<file path="src/rtl/prewish_pkg.sv">
// Shared widths and output-FSM encoding for the mask responder.
package prewish_pkg;
  localparam int MASK_W = 8;

  typedef enum logic [1:0] {
    IDLE  = 2'b00,
    PULSE = 2'b01,
    GAP   = 2'b10
  } state_e;
endpackage

</file>
<file path="src/rtl/prewish_mask_fifo.sv">
// Small mask FIFO; level is wr-rd with one extra pointer bit, pushes while full are ignored.
module prewish_mask_fifo
  import prewish_pkg::*;
#(
  parameter int DEPTH_LOG2 = 2
) (
  input  logic                  clk,
  input  logic                  rst_n,
  input  logic                  push,
  input  logic                  pop,
  input  logic [MASK_W-1:0]     din,
  output logic [MASK_W-1:0]     dout,
  output logic [DEPTH_LOG2:0]   level,
  output logic                  full
);
  localparam int DEPTH = 1 << DEPTH_LOG2;
  localparam int PW    = DEPTH_LOG2 + 1;

  logic [MASK_W-1:0] mem_q [DEPTH];
  logic [MASK_W-1:0] mem_d [DEPTH];
  logic [PW-1:0]     wr_ptr_q, wr_ptr_d;
  logic [PW-1:0]     rd_ptr_q, rd_ptr_d;
  logic              push_ok, pop_ok;

  assign level = wr_ptr_q - rd_ptr_q;
  assign full  = (level == PW'(DEPTH));
  assign dout  = mem_q[rd_ptr_q[DEPTH_LOG2-1:0]];

  always_comb begin
    push_ok  = push & ~full;
    pop_ok   = pop & (level != '0);
    mem_d    = mem_q;
    wr_ptr_d = wr_ptr_q;
    rd_ptr_d = rd_ptr_q;
    if (push_ok) begin
      mem_d[wr_ptr_q[DEPTH_LOG2-1:0]] = din;
      wr_ptr_d = wr_ptr_q + PW'(1);
    end
    if (pop_ok) begin
      rd_ptr_d = rd_ptr_q + PW'(1);
    end
  end

  always_ff @(posedge clk or negedge rst_n) begin
    if (!rst_n) begin
      mem_q    <= '{default: '0};
      wr_ptr_q <= '0;
      rd_ptr_q <= '0;
    end else begin
      mem_q    <= mem_d;
      wr_ptr_q <= wr_ptr_d;
      rd_ptr_q <= rd_ptr_d;
    end
  end
endmodule

</file>
<file path="src/rtl/prewish_mask_responder.sv">
// Captures masks on STB_I rising edges into a FIFO and replays them as rate-limited STB_O strobes.
// Edge->STB_O is 3 cycles when idle; strobes are spaced 2**GAP_BITS+1 cycles; a full queue drops with ERR_O.
module prewish_mask_responder
  import prewish_pkg::*;
#(
  parameter int GAP_BITS   = 4,
  parameter int DEPTH_LOG2 = 2,
  parameter int ALIVE_BITS = 23
) (
  input  logic                CLK_I,
  input  logic                RST_I,
  input  logic                STB_I,
  input  logic [MASK_W-1:0]   DAT_I,
  output logic                ACK_O,
  output logic                ERR_O,
  output logic                STB_O,
  output logic [MASK_W-1:0]   DAT_O,
  output logic [DEPTH_LOG2:0] o_level,
  output logic                o_overflow,
  output logic                o_alive
);
  // PULSE plus the GAP cycles plus the IDLE pop cycle gives the 2**GAP_BITS+1 period.
  localparam logic [GAP_BITS-1:0] GAP_MAX = GAP_BITS'((1 << GAP_BITS) - 2);

  logic                  stb_prev_q, stb_prev_d;
  logic                  edge_q, edge_d;
  logic [MASK_W-1:0]     din_q, din_d;
  logic                  ack_q, ack_d;
  logic                  err_q, err_d;
  logic                  ovf_q, ovf_d;
  logic [ALIVE_BITS-1:0] alive_q, alive_d;
  state_e                state_q, state_d;
  logic [GAP_BITS-1:0]   gap_cnt_q, gap_cnt_d;
  logic                  stb_o_q, stb_o_d;
  logic [MASK_W-1:0]     dat_o_q, dat_o_d;

  logic                  fifo_push, fifo_pop, fifo_full;
  logic [MASK_W-1:0]     fifo_dout;
  logic [DEPTH_LOG2:0]   fifo_level;

  prewish_mask_fifo #(.DEPTH_LOG2(DEPTH_LOG2)) u_fifo (
    .clk   (CLK_I),
    .rst_n (RST_I),
    .push  (fifo_push),
    .pop   (fifo_pop),
    .din   (din_q),
    .dout  (fifo_dout),
    .level (fifo_level),
    .full  (fifo_full)
  );

  always_comb begin
    stb_prev_d = STB_I;
    edge_d     = STB_I & ~stb_prev_q;
    din_d      = edge_d ? DAT_I : din_q;
    fifo_push  = edge_q & ~fifo_full;
    ack_d      = fifo_push;
    err_d      = edge_q & fifo_full;
    ovf_d      = ovf_q | err_d;
    alive_d    = alive_q + ALIVE_BITS'(1);

    state_d    = state_q;
    gap_cnt_d  = gap_cnt_q;
    stb_o_d    = 1'b0;
    dat_o_d    = dat_o_q;
    fifo_pop   = 1'b0;
    case (state_q)
      IDLE: begin
        if (fifo_level != '0) begin
          fifo_pop = 1'b1;
          dat_o_d  = fifo_dout;
          stb_o_d  = 1'b1;
          state_d  = PULSE;
        end
      end
      PULSE: begin
        state_d   = GAP;
        gap_cnt_d = '0;
      end
      GAP: begin
        if (gap_cnt_q == GAP_MAX) begin
          state_d   = IDLE;
          gap_cnt_d = '0;
        end else begin
          gap_cnt_d = gap_cnt_q + GAP_BITS'(1);
        end
      end
      default: begin
        state_d   = IDLE;
        gap_cnt_d = '0;
      end
    endcase
  end

  always_ff @(posedge CLK_I or negedge RST_I) begin
    if (!RST_I) begin
      stb_prev_q <= 1'b0;
      edge_q     <= 1'b0;
      din_q      <= '0;
      ack_q      <= 1'b0;
      err_q      <= 1'b0;
      ovf_q      <= 1'b0;
      alive_q    <= '0;
    end else begin
      stb_prev_q <= stb_prev_d;
      edge_q     <= edge_d;
      din_q      <= din_d;
      ack_q      <= ack_d;
      err_q      <= err_d;
      ovf_q      <= ovf_d;
      alive_q    <= alive_d;
    end
  end

  always_ff @(posedge CLK_I or negedge RST_I) begin
    if (!RST_I) begin
      state_q   <= IDLE;
      gap_cnt_q <= '0;
      stb_o_q   <= 1'b0;
      dat_o_q   <= '0;
    end else begin
      state_q   <= state_d;
      gap_cnt_q <= gap_cnt_d;
      stb_o_q   <= stb_o_d;
      dat_o_q   <= dat_o_d;
    end
  end

  assign ACK_O      = ack_q;
  assign ERR_O      = err_q;
  assign STB_O      = stb_o_q;
  assign DAT_O      = dat_o_q;
  assign o_level    = fifo_level;
  assign o_overflow = ovf_q;
  assign o_alive    = alive_q[ALIVE_BITS-1];
endmodule

</file>
<file path="config.mk">
export PLATFORM = ihp-sg13g2
export DESIGN_NAME = prewish_mask_responder
export DESIGN_NICKNAME = d
export VERILOG_FILES = /design/src/rtl/prewish_pkg.sv /design/src/rtl/prewish_mask_fifo.sv /design/src/rtl/prewish_mask_responder.sv
export SDC_FILE = /design/constraint.sdc
export NUM_CORES = 1
export LEC_CHECK = 0
export CORE_AREA = 22 22 135 138
export CTS_BUF_LIST = sg13g2_buf_16
export DETAILED_ROUTE_END_ITERATION = 8
export DIE_AREA = 0 0 157 160
export DONT_BUFFER_PORTS = 1
export HOLD_SLACK_MARGIN = 0.15
export PLACE_DENSITY = 0.78
export SLEW_MARGIN = 5
export SYNTH_ARGS = -nofsm -noshare
export SYNTH_HDL_FRONTEND = slang
export SYNTH_SLANG_ARGS = --single-unit
export TNS_END_PERCENT = 30
</file>
<file path="constraint.sdc">
create_clock -name CLK_I -period 1.39 [get_ports CLK_I]
set_input_delay 0.139 -clock CLK_I [delete_from_list [all_inputs] [get_ports CLK_I]]
set_output_delay 0.139 -clock CLK_I [all_outputs]
set_load 0.03 [all_outputs]
</file>
### After elaboration in Yosys (flattened, before gate mapping)

Cells that the tools add are included.

* output and inout bits: 16
* register bits after elaboration: 89

* multiplexer cells: 13
* reductions and logical operators: 5
* bitwise operators: 10
* equality and inequality tests: 6
* order comparisons: 3
* add/sub/neg operators: 5

Operators by type and width (number)
* $bwmux W32: 1
* $mux W8: 3
* $add A23 B1 Y23 const B: 1
* $bmux W8 S2: 1
* $demux W8 S2: 1
* $pmux W4 S2: 1
* $add A3 B1 Y3 const B: 2
* $ge A3 B3 Y1 const B: 2
* $not A2 Y3: 2
* $pmux W2 S3: 1
* $and A1 B1 Y1: 5
* $add A4 B1 Y4 const B: 1
* $eq A4 B4 Y1 const B: 1
* $mux W2: 2
* $mux W4: 1
* $ne A2 B2 Y1 const B: 2
* $reduce_and A2 Y1: 2
* $eq A3 B3 Y1 const B: 1
* $lt A3 B1 Y1 const B: 1
* $reduce_bool A3 Y1: 1
* $sub A3 B3 Y3: 1
* $eq A2 B1 Y1 const B: 1
* $eq A2 B2 Y1 const B: 1
* $logic_not A2 Y1: 1
* other kinds (4): 6

### Depth between registers and ports, before layout

Gate-level depths: netlist of run 1.

* depth in word-level cells: 6
* depth in mapped cells: 7

### Hierarchy

From an unflattened synthesis of run 1, not the netlist that was laid out.

* cell total of the unflattened synthesis: 291
* area total of the unflattened synthesis: 7034.4 sq um

By module, submodules not included
* prewish_mask_responder: cells each 156, area each 3692.3 sq um, times used 1, sequential area each 2498.4 sq um
* prewish_mask_fifo: cells each 135, area each 3342.1 sq um, times used 1, sequential area each 1861.6 sq um

### Least setup slack after synthesis of run 1

No wires, ideal clock.

* kind: reg-to-reg
* from: register u_fifo.wr_ptr_q[1]
* to: register u_fifo.mem_q[10] (netlist bit)
* setup time: 0.124 ns
* cell stages (with the launch flop): 6
* data arrival time: 1.095 ns
* path buffers: 1
* slack: 0.171 ns
* cells stage by stage: dfrbpq_1 xnor2_1 and3_1 buf_4 nor4_2 mux2_2

* word-level cells in the longest chain between the ends: 6

Ends and longest elaborated chain
* start, declared: RTL line prewish_mask_fifo.sv:21 `logic [PW-1:0] wr_ptr_q, wr_ptr_d;`
* start signal, assigned: RTL line prewish_mask_fifo.sv:51 `wr_ptr_q <= wr_ptr_d;`
* $not A2 Y3 (implied by the code): RTL line prewish_mask_fifo.sv:36 `mem_d[wr_ptr_q[DEPTH_LOG2-1:0]] = din;`
* $ge A3 B3 Y1 (implied by the code) or $lt A3 B1 Y1 (tied branches): RTL line prewish_mask_fifo.sv:36
* $logic_and A1 B1 Y1 (implied by the code): RTL line prewish_mask_fifo.sv:36
* $mux W8 (implied by the code): RTL line prewish_mask_fifo.sv:36
* $demux W8 S2: RTL line prewish_mask_fifo.sv:36
* $bwmux W32: RTL line prewish_mask_fifo.sv:36
* end signal, assigned: RTL line prewish_mask_fifo.sv:50 `mem_q <= mem_d;`
* end, declared: RTL line prewish_mask_fifo.sv:19 `logic [MASK_W-1:0] mem_q [DEPTH];`

Parallel ways exist; a longest one is shown, timed or not.
A chain may end at the register's enable or synchronous reset.

### Final worst setup path of run 1

* from: register u_fifo.rd_ptr_q[0]
* to: output o_level[2]

* word-level cells in the longest chain between the ends: 1

Ends and longest elaborated chain
* start, declared: RTL line prewish_mask_fifo.sv:22 `logic [PW-1:0] rd_ptr_q, rd_ptr_d;`
* start signal, assigned: RTL line prewish_mask_fifo.sv:52 `rd_ptr_q <= rd_ptr_d;`
* $sub A3 B3 Y3: RTL line prewish_mask_fifo.sv:25 `assign level = wr_ptr_q - rd_ptr_q;`
* end, declared: RTL line prewish_mask_responder.sv:18 `output logic [DEPTH_LOG2:0] o_level,`

Every way passes these cells.

==> results.sh, run 1 <==
export IMPL_status="finished with violations"
export IMPL_violations="fanout limit"
export IMPL_post_dp_hpwl_um=6131
export IMPL_synthToLayoutAreaGrowth_pct=14.75
export IMPL_io_buffer_count=0
export IMPL_layout_commonest_cell="dfrbpq_1"
export IMPL_wl_metal3_um=3780
export IMPL_synth_cell_types=28
export IMPL_vias=2053
export IMPL_critPathSlowestCell="dfrbpq_1"
export IMPL_cts_sinks=89
export IMPL_crit_type="flop to output pin"
export IMPL_clk_pin_slew_ns=0.02
export IMPL_grt_max_degree=90
export IMPL_cts_tree="built"
export IMPL_slew_violations=0
export IMPL_clockRootBuffer="buf_16"
export IMPL_synth_cells=265
export IMPL_insertion_delay_ns=0.21
export IMPL_critPathMaxStageDelay_ns=0.20
export IMPL_setup_viol=0
export IMPL_hold_viol=0
export IMPL_cp_data_required_time_ns=1.25
export IMPL_skew_ns=0.003135
export IMPL_drt_iter0_markers=113
export IMPL_coreArea_um2=12790
export IMPL_die_area_um2=25120
export IMPL_tap_cells=0
export IMPL_crit_path_frequent_cell="buf_2"
export IMPL_overflow=0
export IMPL_clkPwrFrac=0.270
export IMPL_drt_first_pass_iters=4
export IMPL_maxCapViolCount=0
export IMPL_regArea_um2=4360
export IMPL_dr_wl_metal4_um=151
export IMPL_p_int_mw=7.433
export IMPL_multi_input_area_um2=2388
export IMPL_crit_arrival_ns=1.13
export IMPL_vias_per_cell=6.666
export IMPL_end_kind="output pin"
export IMPL_cp_top_family="buffers and inverters"
export IMPL_crit_path_cell_trace="buf_2, nand2b_1, nor2_1, o21ai_1, xnor2_1, buf_2"
export IMPL_p_leak_nw=371.0
export IMPL_start_util=0.5386
export IMPL_htree_levels=4
export IMPL_switching_share=0.2100
export IMPL_timing_fmax_mhz=790.1
export IMPL_holdWs_ns=0.03593
export IMPL_yosysWarnings=1
export IMPL_powerDensity_nw_per_um2=1190
export IMPL_slew_headroom=0.7912
export IMPL_grt_total_usage=0.05285
export IMPL_ys_seq_area_frac=0.6329
export IMPL_fin_nets=314
export IMPL_clockBufferDepth=2
export IMPL_rows=30
export IMPL_routedWlPerCell_um=29.36
export IMPL_tns_ns=0
export IMPL_comb_power_share=0.194
export IMPL_peakVddDrop_uv=19200
export IMPL_wirelength_um=9043
export IMPL_worst_slew_pin_slew_ns=0.5236
export IMPL_cts_buffers=17
export IMPL_highest_layer="Metal4"
export IMPL_worstHoldPathType="input pin to async pin"
export IMPL_netSwitchingPower_mw=1.976
export IMPL_dieHeight_um=160
export IMPL_layout_worst_path_cycle_share=0.9105
export IMPL_drive_gt1_frac=0.1299
export IMPL_period_needed_ns=1.266
export IMPL_grt_pass1_wl_um=14520
export IMPL_fin_ws_ns=0.1244
export IMPL_syn_avg_cell_area_um2=26.00
export IMPL_crit_path_start_kind="flop"
export IMPL_wl_metal2_um=5111
export IMPL_cp_max_fo=7
export IMPL_ys_seq_elements=89
export IMPL_rsz0062_at_grt="no"
export IMPL_syn_area_um2=6889
export IMPL_die_width_um=157
export IMPL_ios=27
export IMPL_synth_fp_nets=276
export IMPL_ant_nets=0
export IMPL_gp_congestion=0.4767
export IMPL_final_cell_mix="dfrbpq_1, mux2_1, xnor2_1"
export IMPL_dp_slack_ns=0.1582
export IMPL_post_route_drc_count=0
export IMPL_grt_antenna_before_repair=0
export IMPL_pwr_share_seq=0.536
export IMPL_n_antenna_cell=0
export IMPL_drv_fanout=2
export IMPL_crit_buf_inv=2
export IMPL_fillers=582
export IMPL_grt_pass1_vias=2204
export IMPL_post_route_util=0.6180
==> what timing repair did <==
action	in CTS	in global routing
pin swaps	0	0
hold buffers	9	1
endpoints found under the setup margin	1	1
setup buffers	0	0
gates resized for setup	1	1
endpoints found under the hold margin	99	20
==> per-stage QoR <==
stage	instance area [µm²]	total power, mW	cells
2_1_floorplan	6889	6.504	265
3_3_place_gp	6929	6.824	274
4_1_cts	7887	9.473	307
3_5_place_dp	6929	6.883	274
6_report	7905	9.410	308
5_1_grt	7905	9.764	308
==> power groups by stage <==
stage	Sequential [mW]	Combinational, mW	Clock, mW
global route	5.12	1.98	2.66
CTS	5.06	1.83	2.58
detailed placement	5.07	1.81	0
finish	5.04	1.83	2.54
global placement	5.06	1.76	0
floorplan	4.96	1.54	0
==> area by class of cell <==
type,count,area share
sequential,89,0.5515
timing repair buffer,28,0.03994
inverter,6,0.004131
clock buffer,17,0.09754
multi-input combinational,161,0.3020
clock inverter,7,0.004820
==> worst paths after layout <==
kind                                     from           end  slack (ns)  cells after the start
min in group CLK_I                alive_q[11]   alive_q[11]        0.27                      1
setup / recovery           u_fifo.rd_ptr_q[0]    o_level[2]        0.12                      6
max in group asynchronous               RST_I    alive_q[4]        0.47                      1
hold reg to reg                   alive_q[11]   alive_q[11]        0.27                      1
hold / removal                          RST_I  gap_cnt_q[3]        0.04                      0
setup reg to reg                   alive_q[0]   alive_q[15]        0.17                      4
==> layer usage <==
metal,vias up,GRT usage
Metal5,-,0
Metal4,0,0
Metal3,36,0.08061
Metal2,918,0.1368
Metal1,1099,-
==> cells in the mapped netlist (all sizes together) <==
library cell  number  area share
nand2b             4      0.0053
a22oi              2      0.0031
o21ai              7      0.0092
inv                6      0.0047
xnor2             21       0.044
nand3              8       0.011
or2                1      0.0013
mux2              48        0.13
dfrbpq            89        0.63
and2               7      0.0092
a21oi              1      0.0013
buf                9       0.016
nor2               6      0.0063
nor2b              4      0.0053
nand4              7       0.011
and4               3      0.0063
nand3b             1      0.0018
nand2             13       0.014
nor3               2      0.0026
nor4               3      0.0095
and3               2      0.0037
or3                1      0.0018
mux4               8       0.044
xor2              12       0.025
==> sequential cells by signal, summed over array words and instances, names as in the netlist, 2 cells and up <==
register         cells
u_fifo.wr_ptr_q      3
din_q                8
u_fifo.mem_q        32
u_fifo.rd_ptr_q      3
state_q              2
gap_cnt_q            4
DAT_O                8
alive_q             23
==> cell families after synthesis <==
logic type | Yosys count | share of synthesized area
flops | 89 | 0.6329
xor+xnor | 33 | 0.06953
mux | 56 | 0.1749
simple gates | 62 | 0.08849
compound gates | 10 | 0.01368
buf+inv | 15 | 0.02054
Power figures use the tool's default switching activity.
==> run 2, diff against run 1 <==
- CORE_AREA: 22 22 135 138 -> 22 22 157 120
- DIE_AREA: 0 0 157 160 -> 0 0 179 142
==> results.sh, run 2 (synthesized netlist as in run 1, its figures left out) <==
export IMPL_grt_max_degree=90
export IMPL_rsz0062_at_grt="no"
export IMPL_peakVddDrop_uv=8244
export IMPL_tns_ns=0
export IMPL_post_route_drc_count=0
export IMPL_post_route_util=0.6335
export IMPL_die_width_um=179
export IMPL_violations="fanout limit"
export IMPL_p_int_mw=7.462
export IMPL_netSwitchingPower_mw=2.028
export IMPL_crit_path_start_kind="flop"
export IMPL_powerDensity_nw_per_um2=1175
export IMPL_grt_antenna_before_repair=0
export IMPL_gp_congestion=0.4738
export IMPL_worst_slew_pin_slew_ns=0.5056
export IMPL_timing_fmax_mhz=781.2
export IMPL_drive_gt1_frac=0.1419
export IMPL_overflow=0
export IMPL_power_mw=9.491
export IMPL_fin_ws_ns=0.1100
export IMPL_clk_pin_slew_ns=0.02
export IMPL_cp_data_required_time_ns=1.48
export IMPL_clockBufferDepth=2
export IMPL_reg_top3="u_fifo.mem_q: 32 flops, alive_q: 23 flops"
export IMPL_comb_power_share=0.199
export IMPL_insertion_delay_ns=0.21
export IMPL_post_dp_hpwl_um=5982
export IMPL_drt_iter0_markers=67
export IMPL_critPathSlowestCell="and3_1"
export IMPL_wirelength_um=9457
export IMPL_wl_metal2_um=5214
export IMPL_dp_slack_ns=0.1331
export IMPL_period_needed_ns=1.280
export IMPL_io_buffer_count=0
export IMPL_n_antenna_cell=0
export IMPL_clkPwrFrac=0.269
export IMPL_coreArea_um2=12750
export IMPL_end_kind="flop"
export IMPL_routedWlPerCell_um=30.51
export IMPL_vias=2012
export IMPL_switching_share=0.2137
export IMPL_crit_arrival_ns=1.37
export IMPL_synthToLayoutAreaGrowth_pct=17.20
export IMPL_post_cts_setup_buffer_count=0
export IMPL_vias_per_cell=6.490
export IMPL_largest_register="u_fifo.mem_q"
export IMPL_wl_metal3_um=4232
export IMPL_grt_pass1_wl_um=14570
export IMPL_setup_viol=0
export IMPL_largest_register_ffs=32
export IMPL_ant_nets=0
export IMPL_cts_sinks=89
export IMPL_maxCapViolCount=0
export IMPL_worstHoldPathType="input pin to flop"
export IMPL_drv_fanout=4
export IMPL_cts_buffers=17
export IMPL_drt_first_pass_iters=4
export IMPL_grt_pass1_vias=2203
export IMPL_layout_worst_path_cycle_share=0.9209
export IMPL_crit_path_cell_trace="xnor2_1, and3_1, or3_1, buf_8, mux2_1"
export IMPL_grt_total_usage=0.05326
export IMPL_ios=27
export IMPL_pwr_share_seq=0.532
export IMPL_skew_ns=0.003297
export IMPL_final_cell_mix="dfrbpq_1, mux2_1, xnor2_1"
export IMPL_die_area_um2=25420
export IMPL_rows=25
export IMPL_holdWs_ns=0.1768
export IMPL_htree_levels=4
export IMPL_slew_headroom=0.7983
export IMPL_crit_type="flop to flop"
export IMPL_clockRootBuffer="buf_16"
export IMPL_layout_commonest_cell="dfrbpq_1"
export IMPL_tap_cells=0
export IMPL_start_util=0.5405
export IMPL_cp_max_fo=7
export IMPL_fin_nets=316
export IMPL_dr_wl_metal4_um=11
export IMPL_critPathMaxStageDelay_ns=0.25
export IMPL_slew_violations=0
export IMPL_p_leak_nw=366.1
export IMPL_cts_tree="built"
export IMPL_status="finished with violations"
export IMPL_dieHeight_um=142
export IMPL_hold_viol=0
run 2: cell types whose count changed in the layout (fill, tap and decap cells not counted):
| cell | previous run | this run |
|---|---|---|
| buf_1 | 14 | 11 |
| dlygate4sd3_1 | 10 | 11 |
| buf_8 | 1 | 3 |
| buf_2 | 3 | 2 |
| buf_16 | 17 | 20 |
run 2: repair_timing:
| action | in CTS | in global routing |
|---|---|---|
| endpoints found under the hold margin | 98 | 54 |
| hold buffers | 9 | 5 |
| gates resized for setup | 0 | 0 |
| endpoints found under the setup margin | 0 | 0 |
run 2: cell type report:
class / instances / area [µm²]
clock inverters: 7 / 38.10
multi-input cells: 161 / 2388
fillers: 549 / 4672
repair buffers: 30 / 484.4
flip-flops and latches: 89 / 4360
clock buffers: 17 / 771.1
inverters: 6 / 32.66
run 2: power by group through the flow:
stage / logic [mW] / registers (mW) / clock network, mW
finish: 1.89 / 5.05 / 2.55
CTS: 1.85 / 5.07 / 2.58
global placement: 1.80 / 5.07 / 0
detailed placement: 1.82 / 5.08 / 0
global route: 2.01 / 5.12 / 2.67
floorplan: 1.54 / 4.96 / 0
run 2: final timing paths:
path                               endpoint  cells after the start          startpoint  slack (ns)
setup / recovery           u_fifo.mem_q[20]                      5  u_fifo.rd_ptr_q[0]        0.11
hold / removal                     din_q[5]                      2               STB_I        0.18
setup reg to reg           u_fifo.mem_q[20]                      5  u_fifo.rd_ptr_q[0]        0.11
hold reg to reg                 alive_q[11]                      1         alive_q[11]        0.27
max in group asynchronous   u_fifo.mem_q[9]                      2               RST_I        0.44
min in group asynchronous  u_fifo.mem_q[30]                      2               RST_I        0.20
run 2: per-layer routing:
layer	share of wire	GRT usage	up-vias
Metal5	0	0	-
Metal4	0.0012	0	0
Metal3	0.45	0.08778	5
Metal2	0.55	0.1302	912
Metal1	-	-	1095
run 2: worst max-delay path: cells and delay by family, from the launching register on:
family / cells / cell delay (ns)
AND/OR/NAND/NOR: 2 / 0.48
XOR/XNOR: 1 / 0.16
flip-flops: 1 / 0.24
multiplexers: 1 / 0.15
buffers and inverters: 1 / 0.13
run 2: metrics by stage:
step,area (µm²),std cells
global route,8074,310
CTS,7905,305
finish,8074,310
global placement,6949,272
detailed placement,6949,272
floorplan,6889,265
==> run 3, diff against run 2 <==
- CORE_AREA: 22 22 157 120 -> 22 22 159 121
- DIE_AREA: 0 0 179 142 -> 0 0 181 143
- PLACE_DENSITY: 0.78 -> 0.77
- REMOVE_ABC_BUFFERS: unset -> 1
- SYNTH_HIERARCHICAL: unset -> 1
==> results.sh, run 3 <==
export IMPL_crit_start="u_fifo/rd_ptr_q[0]"
export IMPL_synth_mux_area_frac=0.1777
export IMPL_ant_nets=0
export IMPL_ys_top_cells_by_count="dfrbpq_1, mux2_1, xnor2_1"
export IMPL_crit_type="flop to flop"
export IMPL_crit_path_cell_trace="inv_1, nor2_2, o21ai_1, xnor2_1, nor3_1, nor3_1, buf_2, buf_4, mux2_1"
export IMPL_slew_headroom=0.6960
export IMPL_cts_sinks=89
export IMPL_wl_metal3_um=4620
export IMPL_cts_buffers=17
export IMPL_reg_top3="u_fifo/mem_q: 32 flops, alive_q: 23 flops"
export IMPL_routedWlPerCell_um=28.97
export IMPL_rows=26
export IMPL_grt_antenna_before_repair=0
export IMPL_drive_gt1_frac=0.1069
export IMPL_ys_seq_elements=89
export IMPL_synth_top_cell_by_area="dfrbpq_1"
export IMPL_drv_fanout=4
export IMPL_htree_levels=4
export IMPL_fillers=584
export IMPL_netlist_area_leader_share=0.6198
export IMPL_layout_commonest_cell="dfrbpq_1"
export IMPL_synth_most_common_cell="dfrbpq_1"
export IMPL_cp_data_required_time_ns=1.48
export IMPL_vias_per_cell=6.613
export IMPL_clockBufferDepth=2
export IMPL_tap_cells=0
export IMPL_crit_path_frequent_cell="nor3_1"
export IMPL_coreArea_um2=13440
export IMPL_insertion_delay_ns=0.21
export IMPL_worstReg2RegStart="u_fifo/rd_ptr_q[0]"
export IMPL_overflow=0
export IMPL_final_cell_mix="dfrbpq_1, mux2_1, xnor2_1"
export IMPL_vias=2288
export IMPL_drt_first_pass_iters=4
export IMPL_wirelength_um=10020
export IMPL_grt_total_usage=0.05534
export IMPL_layout_worst_path_cycle_share=0.9280
export IMPL_placed_area_um2=7183
export IMPL_reg2reg_slack_ns=0.10
export IMPL_die_width_um=181
export IMPL_synth_cells=291
export IMPL_power_mw=9.807
export IMPL_status="finished with violations"
export IMPL_grt_pass1_wl_um=15940
export IMPL_peakVddDrop_uv=12740
export IMPL_synth_area_leaders="dfrbpq_1, mux2_1, xnor2_1, mux4_1, nand2_1"
export IMPL_dr_wl_metal4_um=79
export IMPL_syn_area_um2=7034
export IMPL_powerDensity_nw_per_um2=1183
export IMPL_clockRootBuffer="buf_16"
export IMPL_grt_pass1_vias=2428
export IMPL_synthToLayoutAreaGrowth_pct=17.87
export IMPL_ios=27
export IMPL_fin_nets=352
export IMPL_cts_tree="built"
export IMPL_crit_path_start_kind="flop"
export IMPL_syn_avg_cell_area_um2=24.17
export IMPL_rsz0062_at_grt="no"
export IMPL_end_kind="flop"
export IMPL_critPathSlowestCell="dfrbpq_1"
export IMPL_n_antenna_cell=0
export IMPL_synth_flop_cell="dfrbpq_1"
export IMPL_synth_cell_types=26
export IMPL_synth_simple_gate_area_share=0.09157
export IMPL_fin_area_um2=8292
export IMPL_largest_register_ffs=32
export IMPL_timing_fmax_mhz=775.3
export IMPL_post_dp_hpwl_um=6566
export IMPL_setup_viol=0
export IMPL_synth_compound_area_share=0.02630
export IMPL_worst_slew_pin_slew_ns=0.7623
export IMPL_period_needed_ns=1.290
export IMPL_post_route_drc_count=0
export IMPL_maxCapViolCount=0
export IMPL_ys_seq_area_frac=0.6198
export IMPL_slew_violations=0
export IMPL_skew_ns=0.003385
export IMPL_gp_congestion=0.4743
export IMPL_wl_metal2_um=5324
export IMPL_violations="fanout limit"
export IMPL_start_util=0.5232
export IMPL_crit_arrival_ns=1.38
export IMPL_drt_iter0_markers=94
export IMPL_worstHoldPathType="input pin to async pin"
export IMPL_io_buffer_count=0
export IMPL_clk_pin_slew_ns=0.02
export IMPL_dieHeight_um=143
export IMPL_grt_max_degree=90
export IMPL_synth_comb_area_leader="multiplexers"
export IMPL_largest_register="u_fifo/mem_q"
export IMPL_cp_max_fo=6
export IMPL_p_leak_nw=401.3
export IMPL_synth_xor_area_frac=0.05778
export IMPL_die_area_um2=25880
export IMPL_yosysWarnings=4
export IMPL_critPathMaxStageDelay_ns=0.19
export IMPL_hold_viol=0
## run 3: cell types whose count changed after synthesis, moves of 3 or more
cell     change
nor2_1       +6
a21oi_1      +5
mux2_1      +19
nand2_1      +5
and4_1       -3
nor3_1       +5
nand4_1      +3
o21ai_1      +3
inv_1        +7
xor2_1       -6
mux2_2      -15
## run 3: final timing paths
check | to | cells past startpoint
setup / recovery | DAT_O[2] | 9
hold / removal | DAT_O[7] | 1
setup reg to reg | DAT_O[2] | 9
hold reg to reg | alive_q[12] | 1
max in group asynchronous | u_fifo/mem_q[19] | 2
min in group CLK_I | din_q[6] | 2
## run 3: layout make-up
| type | instances | area [µm²] | area share |
|---|---|---|---|
| Inverter | 13 | 72.58 | 0.008753 |
| Clock inverter | 7 | 38.10 | 0.004595 |
| Timing Repair Buffer | 41 | 553.4 | 0.06674 |
| Sequential cell | 89 | 4360 | 0.5258 |
| Clock buffer | 17 | 771.1 | 0.09300 |
| Multi-Input combinational cell | 179 | 2497 | 0.3011 |
## run 3: where the power goes
group          switching, mW  total (mW)  internal [mW]
Combinational          0.994        2.20           1.21
Clock                  0.769        2.55           1.78
Sequential             0.484        5.06           4.57
Total                   2.25        9.81           7.56
## run 3: timing repair
action                     CTS  global route
setup buffers                0             1
hold buffers                 9             4
setup endpoints to repair    0            35
gates resized for setup      0             7
hold endpoints to repair    98            45
## run 3: metrics by stage
step / setup WS (ns) / std cells / hold slack (ns) / utilization / setup TNS (ns)
CTS: 0.03543 / 341 / 0.05186 / 0.6054 / 0
global route: 0.003263 / 346 / 0.1624 / 0.6167 / 0
floorplan: -0.7765 / 281 / 0.1712 / - / -25.53
finish: 0.1001 / 346 / 0.1536 / 0.6167 / 0
global placement: 0.03820 / 308 / 0.1718 / 0.5343 / 0
detailed placement: 0.04921 / 308 / 0.1721 / 0.5343 / 0
## run 3: metal layers
metal / GRT usage / vias to the layer above / share of wire
Metal5: 0 / - / 0
Metal4: 0 / 0 / 0.0079
Metal3: 0.09390 / 24 / 0.46
Metal2: 0.1327 / 1060 / 0.53
Metal1: - / 1204 / -
## run 3: worst max-delay path: cells and delay by family (launching register included)
family	cells	cell delay (ns)
compound gates	1	0.11
xor+xnor	1	0.12
buf+inv	3	0.35
flops	1	0.19
mux	1	0.17
simple gates	3	0.23
## run 3: cells by family (layout without fill, tap and decap cells)
| logic type | Yosys count | in the layout |
|---|---|---|
| multiplexers | 60 | 60 |
| flip-flops | 89 | 89 |
| buffers and inverters | 23 | 78 |
| AND/OR/NAND/NOR | 72 | 72 |
| XOR/XNOR | 28 | 28 |
| AO/OA/AOI/OAI | 19 | 19 |
